===== src/rtl/stage_pkg.sv =====
// stage_pkg: shared types and default sizes for the stage pipeline traffic source.
//   stage_src_state_t : burst FSM states (idle, running beats, completion pulse)
//   stage_src_mode_t  : data pattern selector (counting or Galois LFSR)
package stage_pkg;

  localparam int DATA_W_DEF = 8;
  localparam int LEN_W_DEF  = 8;

  typedef enum logic [1:0] {
    S_IDLE = 2'd0,
    S_RUN  = 2'd1,
    S_DONE = 2'd2
  } stage_src_state_t;

  typedef enum logic {
    M_COUNT = 1'b0,
    M_LFSR  = 1'b1
  } stage_src_mode_t;

endpackage


===== src/rtl/stage_src_if.sv =====
// stage_src_if: valid/ready data channel from the burst source into the first stage.
//   data_out  : word to the first stage (stage1_data)
//   valid_out : data_out holds a valid word
//   ready_in  : downstream accepts the word when valid_out & ready_in
// Modports: master = transmitting source, slave = receiving stage.
interface stage_src_if #(
  parameter int DATA_W = 8
);

  logic [DATA_W-1:0] data_out;
  logic              valid_out;
  logic              ready_in;

  modport master (output data_out, output valid_out, input ready_in);
  modport slave  (input data_out, input valid_out, output ready_in);

endinterface


===== src/rtl/stage_lfsr.sv =====
// stage_lfsr: combinational next-value of a right-shifting Galois LFSR.
//   cur : current register value
//   nxt : value after one shift; TAPS is folded in when the bit shifted out was 1
module stage_lfsr #(
  parameter int                DATA_W = 8,
  parameter logic [DATA_W-1:0] TAPS   = 8'hB8
) (
  input  logic [DATA_W-1:0] cur,
  output logic [DATA_W-1:0] nxt
);

  // One Galois step: shift right, then apply the feedback mask if the outgoing LSB was set
  always_comb begin
    nxt = {1'b0, cur[DATA_W-1:1]};
    if (cur[0]) begin
      nxt = nxt ^ TAPS;
    end else begin
      nxt = nxt;
    end
  end

endmodule


===== src/rtl/stage_src.sv =====
// stage_src: burst traffic source at the head of the stage pipeline.
//   clk, rst_n : clock (rising edge), asynchronous active-low reset
//   start      : burst request, sampled only while idle
//   burst_len  : beats in the burst, latched with start (0 = completion pulse only)
//   mode       : 0 = counting words from 0, 1 = LFSR words from SEED; latched with start
//   tx         : valid/ready channel (data_out, valid_out out; ready_in in)
//   busy       : burst in progress (running or completing)
//   done       : one-cycle pulse at the end of each burst
module stage_src
  import stage_pkg::*;
#(
  parameter int                DATA_W = DATA_W_DEF,
  parameter int                LEN_W  = LEN_W_DEF,
  parameter logic [DATA_W-1:0] SEED   = 8'h01,
  parameter logic [DATA_W-1:0] TAPS   = 8'hB8
) (
  input  logic             clk,
  input  logic             rst_n,
  input  logic             start,
  input  logic [LEN_W-1:0] burst_len,
  input  logic             mode,
  stage_src_if.master      tx,
  output logic             busy,
  output logic             done
);

  localparam logic [DATA_W-1:0] DATA_ZERO = {DATA_W{1'b0}};
  localparam logic [DATA_W-1:0] DATA_ONE  = {{(DATA_W-1){1'b0}}, 1'b1};
  localparam logic [LEN_W-1:0]  LEN_ZERO  = {LEN_W{1'b0}};
  localparam logic [LEN_W-1:0]  LEN_ONE   = {{(LEN_W-1){1'b0}}, 1'b1};
  // An all-zero seed would lock the LFSR at zero, so it is promoted to 1
  localparam logic [DATA_W-1:0] SEED_EFF  = (SEED == DATA_ZERO) ? DATA_ONE : SEED;

  stage_src_state_t  state_q, state_d;
  stage_src_mode_t   mode_q, mode_d;
  logic [DATA_W-1:0] data_q, data_d;
  logic              valid_q, valid_d;
  logic              busy_q, busy_d;
  logic              done_q, done_d;
  logic [LEN_W-1:0]  rem_q, rem_d;
  logic [DATA_W-1:0] lfsr_next_s;
  logic              xfer_s;

  stage_lfsr #(
    .DATA_W (DATA_W),
    .TAPS   (TAPS)
  ) u_lfsr (
    .cur (data_q),
    .nxt (lfsr_next_s)
  );

  assign xfer_s       = valid_q & tx.ready_in;
  assign tx.data_out  = data_q;
  assign tx.valid_out = valid_q;
  assign busy         = busy_q;
  assign done         = done_q;

  // Next-state and next-output logic of the burst FSM
  always_comb begin
    state_d = state_q;
    mode_d  = mode_q;
    data_d  = data_q;
    valid_d = valid_q;
    busy_d  = busy_q;
    done_d  = 1'b0;
    rem_d   = rem_q;
    case (state_q)
      S_IDLE: begin
        valid_d = 1'b0;
        busy_d  = 1'b0;
        if (start) begin
          mode_d = stage_src_mode_t'(mode);
          busy_d = 1'b1;
          rem_d  = burst_len;
          if (burst_len != LEN_ZERO) begin
            state_d = S_RUN;
            valid_d = 1'b1;
            data_d  = (mode == 1'b1) ? SEED_EFF : DATA_ZERO;
          end else begin
            // Empty burst: go straight to the completion pulse, no beat issued
            state_d = S_DONE;
            done_d  = 1'b1;
          end
        end else begin
          state_d = S_IDLE;
        end
      end
      S_RUN: begin
        if (xfer_s) begin
          rem_d  = rem_q - LEN_ONE;
          data_d = (mode_q == M_LFSR) ? lfsr_next_s : (data_q + DATA_ONE);
          if (rem_q == LEN_ONE) begin
            state_d = S_DONE;
            valid_d = 1'b0;
            done_d  = 1'b1;
          end else begin
            state_d = S_RUN;
          end
        end else begin
          // Backpressure: word and valid held as they are
          state_d = S_RUN;
        end
      end
      S_DONE: begin
        state_d = S_IDLE;
        busy_d  = 1'b0;
        valid_d = 1'b0;
      end
      default: begin
        state_d = S_IDLE;
        valid_d = 1'b0;
        busy_d  = 1'b0;
        rem_d   = LEN_ZERO;
      end
    endcase
  end

  // State and output registers
  always_ff @(posedge clk or negedge rst_n) begin
    if (!rst_n) begin
      state_q <= S_IDLE;
      mode_q  <= M_COUNT;
      data_q  <= DATA_ZERO;
      valid_q <= 1'b0;
      busy_q  <= 1'b0;
      done_q  <= 1'b0;
      rem_q   <= LEN_ZERO;
    end else begin
      state_q <= state_d;
      mode_q  <= mode_d;
      data_q  <= data_d;
      valid_q <= valid_d;
      busy_q  <= busy_d;
      done_q  <= done_d;
      rem_q   <= rem_d;
    end
  end

endmodule


===== src/flat_wrapper.sv =====
// flat-port wrapper written by rule: the top's interface ports become plain ports
module stage_src_flat import stage_pkg::*;
#(
  parameter int                DATA_W = DATA_W_DEF,
  parameter int                LEN_W  = LEN_W_DEF,
  parameter logic [DATA_W-1:0] SEED   = 8'h01,
  parameter logic [DATA_W-1:0] TAPS   = 8'hB8
)
  (clk, rst_n, start, burst_len, mode, busy, done, tx_data_out, tx_valid_out, tx_ready_in);
  stage_src_if #(.DATA_W(DATA_W)) tx_i ();
  input  logic clk;
  input  logic rst_n;
  input  logic start;
  input  logic [LEN_W-1:0] burst_len;
  input  logic mode;
  output logic busy;
  output logic done;
  output wire logic [$bits(tx_i.data_out)-1:0] tx_data_out;
  output wire logic [$bits(tx_i.valid_out)-1:0] tx_valid_out;
  input wire logic [$bits(tx_i.ready_in)-1:0] tx_ready_in;
  assign tx_data_out = tx_i.data_out;
  assign tx_valid_out = tx_i.valid_out;
  assign tx_i.ready_in = tx_ready_in;
  stage_src #(.DATA_W(DATA_W), .LEN_W(LEN_W), .SEED(SEED), .TAPS(TAPS)) u_core (.clk(clk), .rst_n(rst_n), .start(start), .burst_len(burst_len), .mode(mode), .tx(tx_i), .busy(busy), .done(done));
endmodule

===== config.mk =====
export PLATFORM = ihp-sg13g2
export DESIGN_NAME = stage_src_flat
export DESIGN_NICKNAME = d
export VERILOG_FILES = /design/src/rtl/stage_pkg.sv /design/src/rtl/stage_src_if.sv /design/src/rtl/stage_lfsr.sv /design/src/rtl/stage_src.sv /design/src/flat_wrapper.sv
export SDC_FILE = /design/constraint.sdc
export NUM_CORES = 1
export LEC_CHECK = 0
export ABC_CLOCK_PERIOD_IN_PS = 1000
export BUFFER_PORTS_ARGS = -buffer_cell sg13g2_buf_2
export CAP_MARGIN = 30
export CORE_MARGIN = 22
export CORE_UTILIZATION = 25
export CTS_BUF_LIST = sg13g2_buf_8 sg13g2_buf_16
export DETAILED_ROUTE_END_ITERATION = 6
export PLACE_DENSITY = 0.52
export SLEW_MARGIN = 5
export SYNTH_ARGS = -nofsm -noshare
export SYNTH_HDL_FRONTEND = slang
export SYNTH_HIERARCHICAL = 1
export SYNTH_SLANG_ARGS = --single-unit

===== constraint.sdc =====
create_clock -name clk -period 1 [get_ports clk]
set_input_delay 0.1 -clock clk [delete_from_list [all_inputs] [get_ports clk]]
set_output_delay 0.1 -clock clk [all_outputs]
set_load 0.005 [all_outputs]

==> reports/results.tsv, run 1 <==
metric	value	unit
Synth Cell Area	2610	µm²
CP max stage delay	0.23	ns
Port Buf Inserts	23	
post-layout util	0.319	
post-synth top area share	0.395	
R2R Setup Slk	0.07	ns
Hold Startpoint	mode	
Layout Skew	0.00178	ns
n_diodes	0	
routed vias/inst	6.06	
Hold Path Stages	3	
#FFs+latches synth	21	
cell family with most CP delay	simple AND/OR/NAND/NOR gates	
Multi-input gate area	1410	µm²
CTS buffer count	5	
worst slew pin tran	0.213	ns
P_sw	1.10	mW
die height	146	µm
global-route wire length before repair	9.23	mm
post-route ant nets	0	
wl on Metal2	3.23	mm
WS Path Type	register to register	
status	completed	
Net Count, Synth	195	
Synth Flop Type	dfrbpq_1	
Worst Setup End Kind	register	
Nets	255	
Placed Instances	231	
GP Congestion	0.487	
slowest CP cell	dfrbpq_1	
f_max	1.08	GHz
Gate power share	0.339	
Leakage	436	nW
WL Metal4	56	µm
Setup crit start kind	register	
wire per inst	24.3	µm
clk sinks	21	
die width	146	µm
Clk network pwr share	0.169	
TritonCTS clock tree	built	
H-tree depth	2	
Register-to-Register Path Depth	4	
fillcell total	691	
max-cap violations	0	
CTS root buf	buf_8	
Seq/Total Area, Yosys	0.395	
Place WS	0.0452	ns
1st-pass router iterations	4	
Tmin final	0.929	ns
Routed WL	5.91	mm
CP arrival	0.94	ns
GR Overflow Total	0	
vias in the first global route	1519	
initial antenna violation count	0	
I/O pin cnt	24	
Setup-failing EPs final	0	
Max-slew headroom	0.915	
Clock Latency Late Sink	0.14	ns
Total Neg Setup Slack	0	ns
Initial Util	0.261	
peak supply drop	0.00643	V
Flop pwr share	0.492	
reg2reg start	u_core/tx.data_out[1]$_DFFE_PN0P_	
Hold Vio Cnt, Final	0	
Cells after Synth	182	
final worst-path cycle share	0.929	
Reg area	1040	µm²
Slew Limit Fails	0	
initial DRC count	81	
Synth area leaders	dfrbpq_1 (39%), o21ai_1 (10%), nand3_1 (4.9%), a22oi_1 (4.6%), and2_1 (3.8%)	
internal power consumption	2.55	mW
fin cells	243	
hpwl dp	4.67	mm
largest area contributor in the netlist	dfrbpq_1	
synthesis-to-layout area growth	22.6	%
Avg Cell Area, Syn	14.3	µm²
CORE AREA	10000	µm²
Crit path buffers/inverters	0	
max-fanout violation count	0	
critical path fanouts, max	6	
Max Root-Sink Buffers	2	
Core Rows	26	
Reg clk slew, reported paths	0.03	ns
fraction of layout cells with a size suffix above 1	0.214	
RSZ-0062 raised after global routing	false	
Ys Warns	5	
Final WS setup	0.0709	ns
Die Area	21300	µm²
r2r endpoint	u_core/tx.data_out[7]$_DFFE_PN0P_	
Hold EP	u_core/mode_q$_DFFE_PN0P_	
Sw Ratio	0.301	
DR WL Metal3	2.62	mm
tap cell count	0	
required time of the critical path	1.02	ns
Cell Chain, Critical Path	and4_1 > nand4_1 > mux2_1 > o21ai_1	
critical path depth in cells	4	
Cell variety after synth	32	
pin count of the biggest net entering global routing	9	
DR vias	1472	
DR DRC count	0	
Power Dens Cells	1140	nW/µm²
Tightest Hold Check Type	primary input to register	
GRT Overall Usage	0.0381	
-- stage by stage --
step | hold WS [ns] | instance area [µm²] | total power [mW]
global route | 0.147 | 3200 | 3.89
global placement | 0.289 | 3000 | 3.02
detailed placement | 0.289 | 3000 | 3.01
finish | 0.141 | 3200 | 3.65
CTS | 0.134 | 3130 | 3.64
floorplan | 0.196 | 2610 | 2.53
-- worst max path at each step --
stage / start / to
2_1_floorplan: u_core/tx.data_out[0]$_DFFE_PN0P_ / u_core/tx.data_out[7]$_DFFE_PN0P_
3_3_place_gp: u_core/state_q[0]$_DFF_PN0_ / u_core/tx.data_out[0]$_DFFE_PN0P_
6_report: u_core/tx.data_out[1]$_DFFE_PN0P_ / u_core/tx.data_out[7]$_DFFE_PN0P_
3_5_place_dp: u_core/state_q[0]$_DFF_PN0_ / u_core/tx.data_out[0]$_DFFE_PN0P_
5_1_grt: u_core/rem_q[1]$_DFFE_PN0P_ / u_core/rem_q[5]$_DFFE_PN0P_
4_1_cts: u_core/state_q[0]$_DFF_PN0_ / u_core/tx.data_out[0]$_DFFE_PN0P_
-- layer usage --
metal	part of all wire	global-route usage	up-vias
Metal5	0	0	-
Metal4	0.0095	0	0
Metal3	0.44	0.0620	12
Metal2	0.55	0.0943	670
Metal1	-	-	790
-- tightest hold or removal path, stage by stage --
cell	delay, ns
buf_2	0.07
nand2_1	0.04
o21ai_1	0.04
-- power groups by stage --
stage          Clock (mW)  Combinational, mW  Sequential, mW
6_report            0.616               1.24            1.80
5_1_grt             0.671               1.38            1.84
3_5_place_dp            0               1.21            1.80
2_1_floorplan           0              0.747            1.78
4_1_cts             0.634               1.22            1.79
3_3_place_gp            0               1.22            1.80
-- cell type report --
| class | count | share of cell area |
|---|---|---|
| timing repair buffer | 66 | 0.181 |
| clock inverter | 3 | 0.00511 |
| inverter | 7 | 0.0119 |
| sequential | 21 | 0.325 |
| multi-input combinational | 141 | 0.440 |
| clock buffer | 5 | 0.0369 |
-- logic make-up (layout without fill, tap and decap cells) --
kind of cell | count (synthesis) | count (layout) | share of synthesized area
and+or+nand+nor | 81 | 81 | 0.302
buffers and inverters | 20 | 81 | 0.0669
muxes | 1 | 1 | 0.00696
DFF | 21 | 21 | 0.395
xor gates and xnor gates | 4 | 4 | 0.0223
AOI/OAI and AO/OA | 55 | 55 | 0.207
-- state kept, by name, summed over array words and instances, names as in the netlist --
register,cells
u_core/mode_q,1
u_core/rem_q,8
u_core/tx.data_out,8
u_core/state_q,1
u_core/done,1
u_core/tx.valid_out,1
u_core/busy,1
-- synthesized netlist by cell type, types with 2 or more instances --
cell and n:
a21o_1 4, buf_1 9, nor2_1 8, xor2_1 3, nand2b_1 4, nand3_1 14, a22oi_1 11, a21oi_1 10
nand2_1 8, nor3_1 7, nor4_2 3, dfrbpq_1 21, inv_1 7, nand4_1 5, nor4_1 3, nor2b_1 10
buf_8 2, and2_1 11, o21ai_1 29
-- cells in the final DEF (no fill, tap or decap), types with 3 or more instances in the layout --
master,Yosys,layout
buf_2,1,33
buf_1,9,30
o21ai_1,29,29
dfrbpq_1,21,16
nand3_1,14,14
and2_1,11,11
a22oi_1,11,11
inv_1,7,10
a21oi_1,10,10
nor2b_1,10,9
nor2_1,8,8
nand2_1,8,8
buf_8,2,7
nor3_1,7,7
nand4_1,5,5
dfrbpq_2,0,5
nand2b_1,4,4
a21o_1,4,4
nor4_2,3,3
nor4_1,3,3
xor2_1,3,3
-- what timing repair did --
item,in CTS,in global routing
setup buffers,0,4
gates resized for setup,0,11
setup endpoints to repair,0,13
hold buffers,0,0
No activity file was read; power rests on OpenSTA's default activity.
==> run 2, diff against run 1 <==
Settings changed: CORE_UTILIZATION 25 to 50, PLACE_DENSITY 0.52 to 0.85.
==> reports/results.tsv, run 2 (synthesis gave the netlist of run 1 again) <==
metric	value	unit	change
required time of the critical path	1.01	ns	about the same
Reg clk slew, reported paths	0.03	ns	about the same
GRT Overall Usage	0.0570		+0.0189
Flop pwr share	0.503		+0.011
Die Area	13500	µm²	-37%
Clock Latency Late Sink	0.14	ns	about the same
most common cell after layout, fill and taps aside	buf_1		
initial DRC count	112		+38%
Layout Skew	0.00446	ns	+0.00268 ns
1st-pass router iterations	4		unchanged
peak supply drop	0.00637	V	-0.98%
total power	3.60	mW	-1.4%
tap cell count	0		unchanged
Cell Chain, Critical Path	nor4_2 > buf_1 > and2_1 > a21oi_1 > o21ai_1		
global-route wire length before repair	8.86	mm	-4.0%
Hold EP	u_core/mode_q$_DFFE_PN0P_		
Max Root-Sink Buffers	2		unchanged
hpwl dp	4.10	mm	-12%
Setup-failing EPs final	0		unchanged
max-fanout violation count	0		unchanged
Hold WS	0.131	ns	-0.0103 ns
H-tree depth	2		unchanged
Max-slew headroom	0.898		-0.0175
Setup crit start kind	register		
CP arrival	0.96	ns	+0.02 ns
final worst-path cycle share	0.942		+0.0126
clk sinks	21		unchanged
WL Metal4	243	µm	+330%
die height	116	µm	-20%
wire per inst	22.2	µm	-8.5%
CP max stage delay	0.21	ns	-0.02 ns
Core Rows	18		-31%
wl on Metal2	2.96	mm	-8.3%
Tightest Hold Check Type	primary input to register		
hold_buf cts	0		unchanged
r2r endpoint	u_core/rem_q[5]$_DFFE_PN0P_		
fraction of layout cells with a size suffix above 1	0.185		-0.0288
vias in the first global route	1480		-2.6%
CORE AREA	4900	µm²	-51%
pin count of the biggest net entering global routing	9		unchanged
DR DRC count	0		unchanged
Clk network pwr share	0.168		about the same
worst slew pin tran	0.257	ns	+0.0439 ns
Initial Util	0.532		+0.271
I/O pin cnt	24		unchanged
Hold Vio Cnt, Final	0		unchanged
R2R Setup Slk	0.06	ns	about the same
Routed WL	5.41	mm	-8.5%
WS Path Type	register to register		
Sw Ratio	0.300		about the same
CTS buffer count	5		unchanged
Hold Path Stages	3		unchanged
synthesis-to-layout area growth	21.0	%	
GP Congestion	0.474		-2.6%
critical path fanouts, max	4		-2
P_sw	1.08	mW	-1.5%
Gate power share	0.329		-0.010
Power Dens Cells	1140	nW/µm²	about the same
status	completed		
Tmin final	0.942	ns	+0.0126 ns
Worst Setup End Kind	register		
DR vias	1530		+3.9%
GR Overflow Total	0		unchanged
max-cap violations	0		unchanged
DR WL Metal3	2.20	mm	-16%
fillcell total	255		-63%
commonest cells after routing, fill and taps aside	buf_1 (36), buf_2 (29), o21ai_1 (29)		
CTS root buf	buf_8		
Register-to-Register Path Depth	5		+1
die width	116	µm	-20%
routed vias/inst	6.30		+3.9%
Slew Limit Fails	0		unchanged
Leakage	128	nW	-71%
Nets	255		unchanged
internal power consumption	2.52	mW	-1.3%
CP startpoint	u_core/rem_q[4]$_DFFE_PN0P_		
post-route ant nets	0		unchanged
reg2reg start	u_core/rem_q[4]$_DFFE_PN0P_		
initial antenna violation count	0		unchanged
TritonCTS clock tree	built		
n_diodes	0		unchanged
slowest CP cell	dfrbpq_1		
Port Buf Inserts	23		unchanged
Hold Startpoint	mode		
f_max	1.06	GHz	-1.3%
run 2: cell count changes in the layout (fill, tap and decap cells not counted):
cell / before / now
buf_2: 33 / 29
buf_8: 7 / 5
dfrbpq_2: 5 / 4
buf_1: 30 / 36
dfrbpq_1: 16 / 17
run 2: worst max path at each step:
stage / slack, ns / endpoint
CTS: 0.01 / u_core/rem_q[7]$_DFFE_PN0P_
floorplan: 0.01 / u_core/tx.data_out[7]$_DFFE_PN0P_
finish: 0.06 / u_core/rem_q[5]$_DFFE_PN0P_
global placement: 0.02 / u_core/tx.data_out[3]$_DFFE_PN0P_
global route: -0.02 / u_core/tx.data_out[4]$_DFFE_PN0P_
detailed placement: -0.01 / u_core/tx.data_out[5]$_DFFE_PN0P_
run 2: repair_timing:
action	CTS	global route
pin swaps	1	5
endpoints found under the hold margin	0	0
setup endpoints to repair	5	17
resized for setup	1	8
setup buffers	3	7
run 2: worst max-delay path, delay by kind of cell (launching register included):
family | cells | cell delay, ns
simple gates | 2 | 0.31
flops | 1 | 0.21
compound gates | 2 | 0.15
buf+inv | 1 | 0.15
run 2: power by group through the flow:
stage               clock network [mW]  registers (mW)  logic (mW)
floorplan                            0            1.78       0.747
finish                           0.604            1.81        1.19
CTS                              0.621            1.80        1.17
global route                     0.653            1.85        1.33
detailed placement                   0            1.81        1.14
global placement                     0            1.80        1.12
run 2: routing by layer:
layer / up-vias / GRT usage / share of wire
Metal5: - / 0 / 0
Metal4: 0 / 0 / 0.045
Metal1: 791 / - / -
Metal2: 687 / 0.155 / 0.55
Metal3: 52 / 0.0825 / 0.41
run 2: per-stage QoR:
step	utilization	cell area, µm²	instances	setup WS, ns	setup TNS [ns]
6_report	0.644	3150	243	0.0583	0
5_1_grt	0.644	3150	243	-0.0176	-0.0600
4_1_cts	0.631	3090	237	0.0148	0
3_5_place_dp	0.599	2930	226	-0.0107	-0.0329
3_3_place_gp	0.599	2930	226	0.0172	0
2_1_floorplan	-	2610	182	0.0104	0
run 2: area by class of cell:
cell class / instances / area (µm²) / area share
Sequential cell: 21 / 1040 / 0.329
Multi-Input combinational cell: 141 / 1410 / 0.446
Inverter: 7 / 38.1 / 0.0121
Clock buffer: 5 / 118 / 0.0374
Timing Repair Buffer: 66 / 539 / 0.171
Clock inverter: 3 / 16.3 / 0.00518
==> run 3, diff against run 2 <==
Settings changed: PLACE_DENSITY 0.85 to 0.76.
==> reports/results.tsv, run 3 (synthesis gave the netlist of run 1 again) <==
metric	value	unit	change
most common cell after layout, fill and taps aside	buf_2		
I/O pin cnt	24		unchanged
Hold Path Stages	3		unchanged
Register-to-Register Path Depth	4		-1
post-route ant nets	0		unchanged
clk sinks	21		unchanged
wire per inst	23.6	µm	+6.1%
Slew Limit Fails	0		unchanged
Setup crit start kind	register		
r2r endpoint	u_core/done$_DFF_PN0_		
CTS root buf	buf_8		
die height	116	µm	unchanged
Hold EP	u_core/mode_q$_DFFE_PN0P_		
Layout Skew	0.00266	ns	-0.00180 ns
H-tree depth	2		unchanged
Power Dens Cells	1160	nW/µm²	+1.8%
Final WS setup	0.0507	ns	-0.00762 ns
hpwl dp	4.37	mm	+6.5%
GRT Overall Usage	0.0601		+0.00314
pin count of the biggest net entering global routing	9		unchanged
DR vias	1549		+1.2%
worst slew pin tran	0.247	ns	-0.00965 ns
Core Rows	18		unchanged
CORE AREA	4900	µm²	unchanged
final worst-path cycle share	0.949		+0.00762
die width	116	µm	unchanged
tap cell count	0		unchanged
Tmin final	0.949	ns	+0.00762 ns
required time of the critical path	1.03	ns	+0.02 ns
fillcell total	261		+2.4%
Cell Chain, Critical Path	nor4_2 > nand4_1 > o21ai_1 > and2_1		
Total Neg Setup Slack	0	ns	unchanged
Routed WL	5.74	mm	+6.1%
Die Area	13500	µm²	unchanged
Max Root-Sink Buffers	2		unchanged
Hold Startpoint	mode		
max-cap violations	0		unchanged
initial antenna violation count	0		unchanged
Initial Util	0.532		unchanged
DR DRC count	0		unchanged
GR Overflow Total	0		unchanged
DR WL Metal3	2.42	mm	+9.9%
synthesis-to-layout area growth	22.2	%	
Nets	255		unchanged
CTS buffer count	5		unchanged
CP arrival	0.98	ns	+0.02 ns
R2R Setup Slk	0.05	ns	about the same
fraction of layout cells with a size suffix above 1	0.230		+0.0453
Hold Vio Cnt, Final	0		unchanged
reg2reg start	u_core/rem_q[3]$_DFFE_PN0P_		
wl on Metal2	3.12	mm	+5.4%
CP max stage delay	0.20	ns	about the same
status	completed		
post-layout util	0.650		+0.00630
Tightest Hold Check Type	primary input to register		
commonest cells after routing, fill and taps aside	buf_2 (35), buf_1 (30), o21ai_1 (29)		
global-route wire length before repair	9.19	mm	+3.7%
routed vias/inst	6.37		+1.2%
RSZ-0062 raised after global routing	true		
total power	3.70	mW	+2.8%
placed cell areas	2960	µm²	+1.1%
f_max	1.05	GHz	-0.80%
Setup-failing EPs final	0		unchanged
critical path fanouts, max	2		-2
Leakage	125	nW	-2.2%
design area	3180	µm²	+0.98%
slowest CP cell	nand4_1		
WL Metal4	194	µm	-20%
Worst Setup End Kind	register		
TritonCTS clock tree	built		
GP Congestion	0.492		+3.7%
vias in the first global route	1535		+3.7%
1st-pass router iterations	4		unchanged
Place WS	0.0201	ns	+0.0308 ns
Port Buf Inserts	23		unchanged
initial DRC count	163		+46%
Clock Latency Late Sink	0.14	ns	about the same
peak supply drop	0.0100	V	+57%
n_diodes	0		unchanged
max-fanout violation count	0		unchanged
Max-slew headroom	0.902		+0.00385
Reg clk slew, reported paths	0.03	ns	about the same
WS Path Type	register to register		
-- run 3: repair_timing --
action,in CTS,in global routing
hold buffers,0,0
endpoints found under the setup margin,0,18
gates resized for setup,0,15
setup buffers,0,7
-- run 3: through the flow --
stage | hold slack (ns) | std cells
2_1_floorplan | 0.196 | 182
3_3_place_gp | 0.275 | 228
3_5_place_dp | 0.285 | 228
4_1_cts | 0.128 | 236
5_1_grt | 0.149 | 243
6_report | 0.140 | 243
-- run 3: final cells by class --
| cell class | count | area (µm²) | area share |
|---|---|---|---|
| Clock buffer | 5 | 118 | 0.0370 |
| Clock inverter | 3 | 16.3 | 0.00513 |
| Inverter | 7 | 38.1 | 0.0120 |
| Multi-Input combinational cell | 141 | 1410 | 0.443 |
| Sequential cell | 21 | 1040 | 0.328 |
| Timing Repair Buffer | 66 | 559 | 0.175 |
-- run 3: metal layers --
metal,vias up,share of wire,global-route usage
Metal1,790,-,-
Metal3,38,0.42,0.0908
Metal5,-,0,0
Metal2,721,0.54,0.157
Metal4,0,0.034,0.00104
-- run 3: power by group --
part | internal [mW] | total (mW) | switching (mW)
sequential | 1.58 | 1.83 | 0.244
combinational | 0.617 | 1.27 | 0.652
clock | 0.378 | 0.608 | 0.230
total | 2.58 | 3.70 | 1.13
-- run 3: worst max-delay path, delay by kind of cell, from the launching register on --
| kind | cells | cell delay [ns] |
|---|---|---|
| and+or+nand+nor | 3 | 0.48 |
| AOI/OAI and AO/OA | 1 | 0.16 |
| DFF | 1 | 0.19 |
-- run 3: worst max path at each step --
stage | startpoint | to | slack, ns | depth (start not counted)
2_1_floorplan | u_core/tx.data_out[0]$_DFFE_PN0P_ | u_core/tx.data_out[7]$_DFFE_PN0P_ | 0.01 | 4
3_3_place_gp | burst_len[6] | u_core/tx.data_out[1]$_DFFE_PN0P_ | 0.03 | 5
3_5_place_dp | u_core/state_q[0]$_DFF_PN0_ | u_core/tx.data_out[6]$_DFFE_PN0P_ | 0.02 | 6
4_1_cts | u_core/rem_q[4]$_DFFE_PN0P_ | u_core/done$_DFF_PN0_ | 0.001 | 4
5_1_grt | u_core/rem_q[3]$_DFFE_PN0P_ | u_core/done$_DFF_PN0_ | -0.03 | 4
6_report | u_core/rem_q[3]$_DFFE_PN0P_ | u_core/done$_DFF_PN0_ | 0.05 | 4
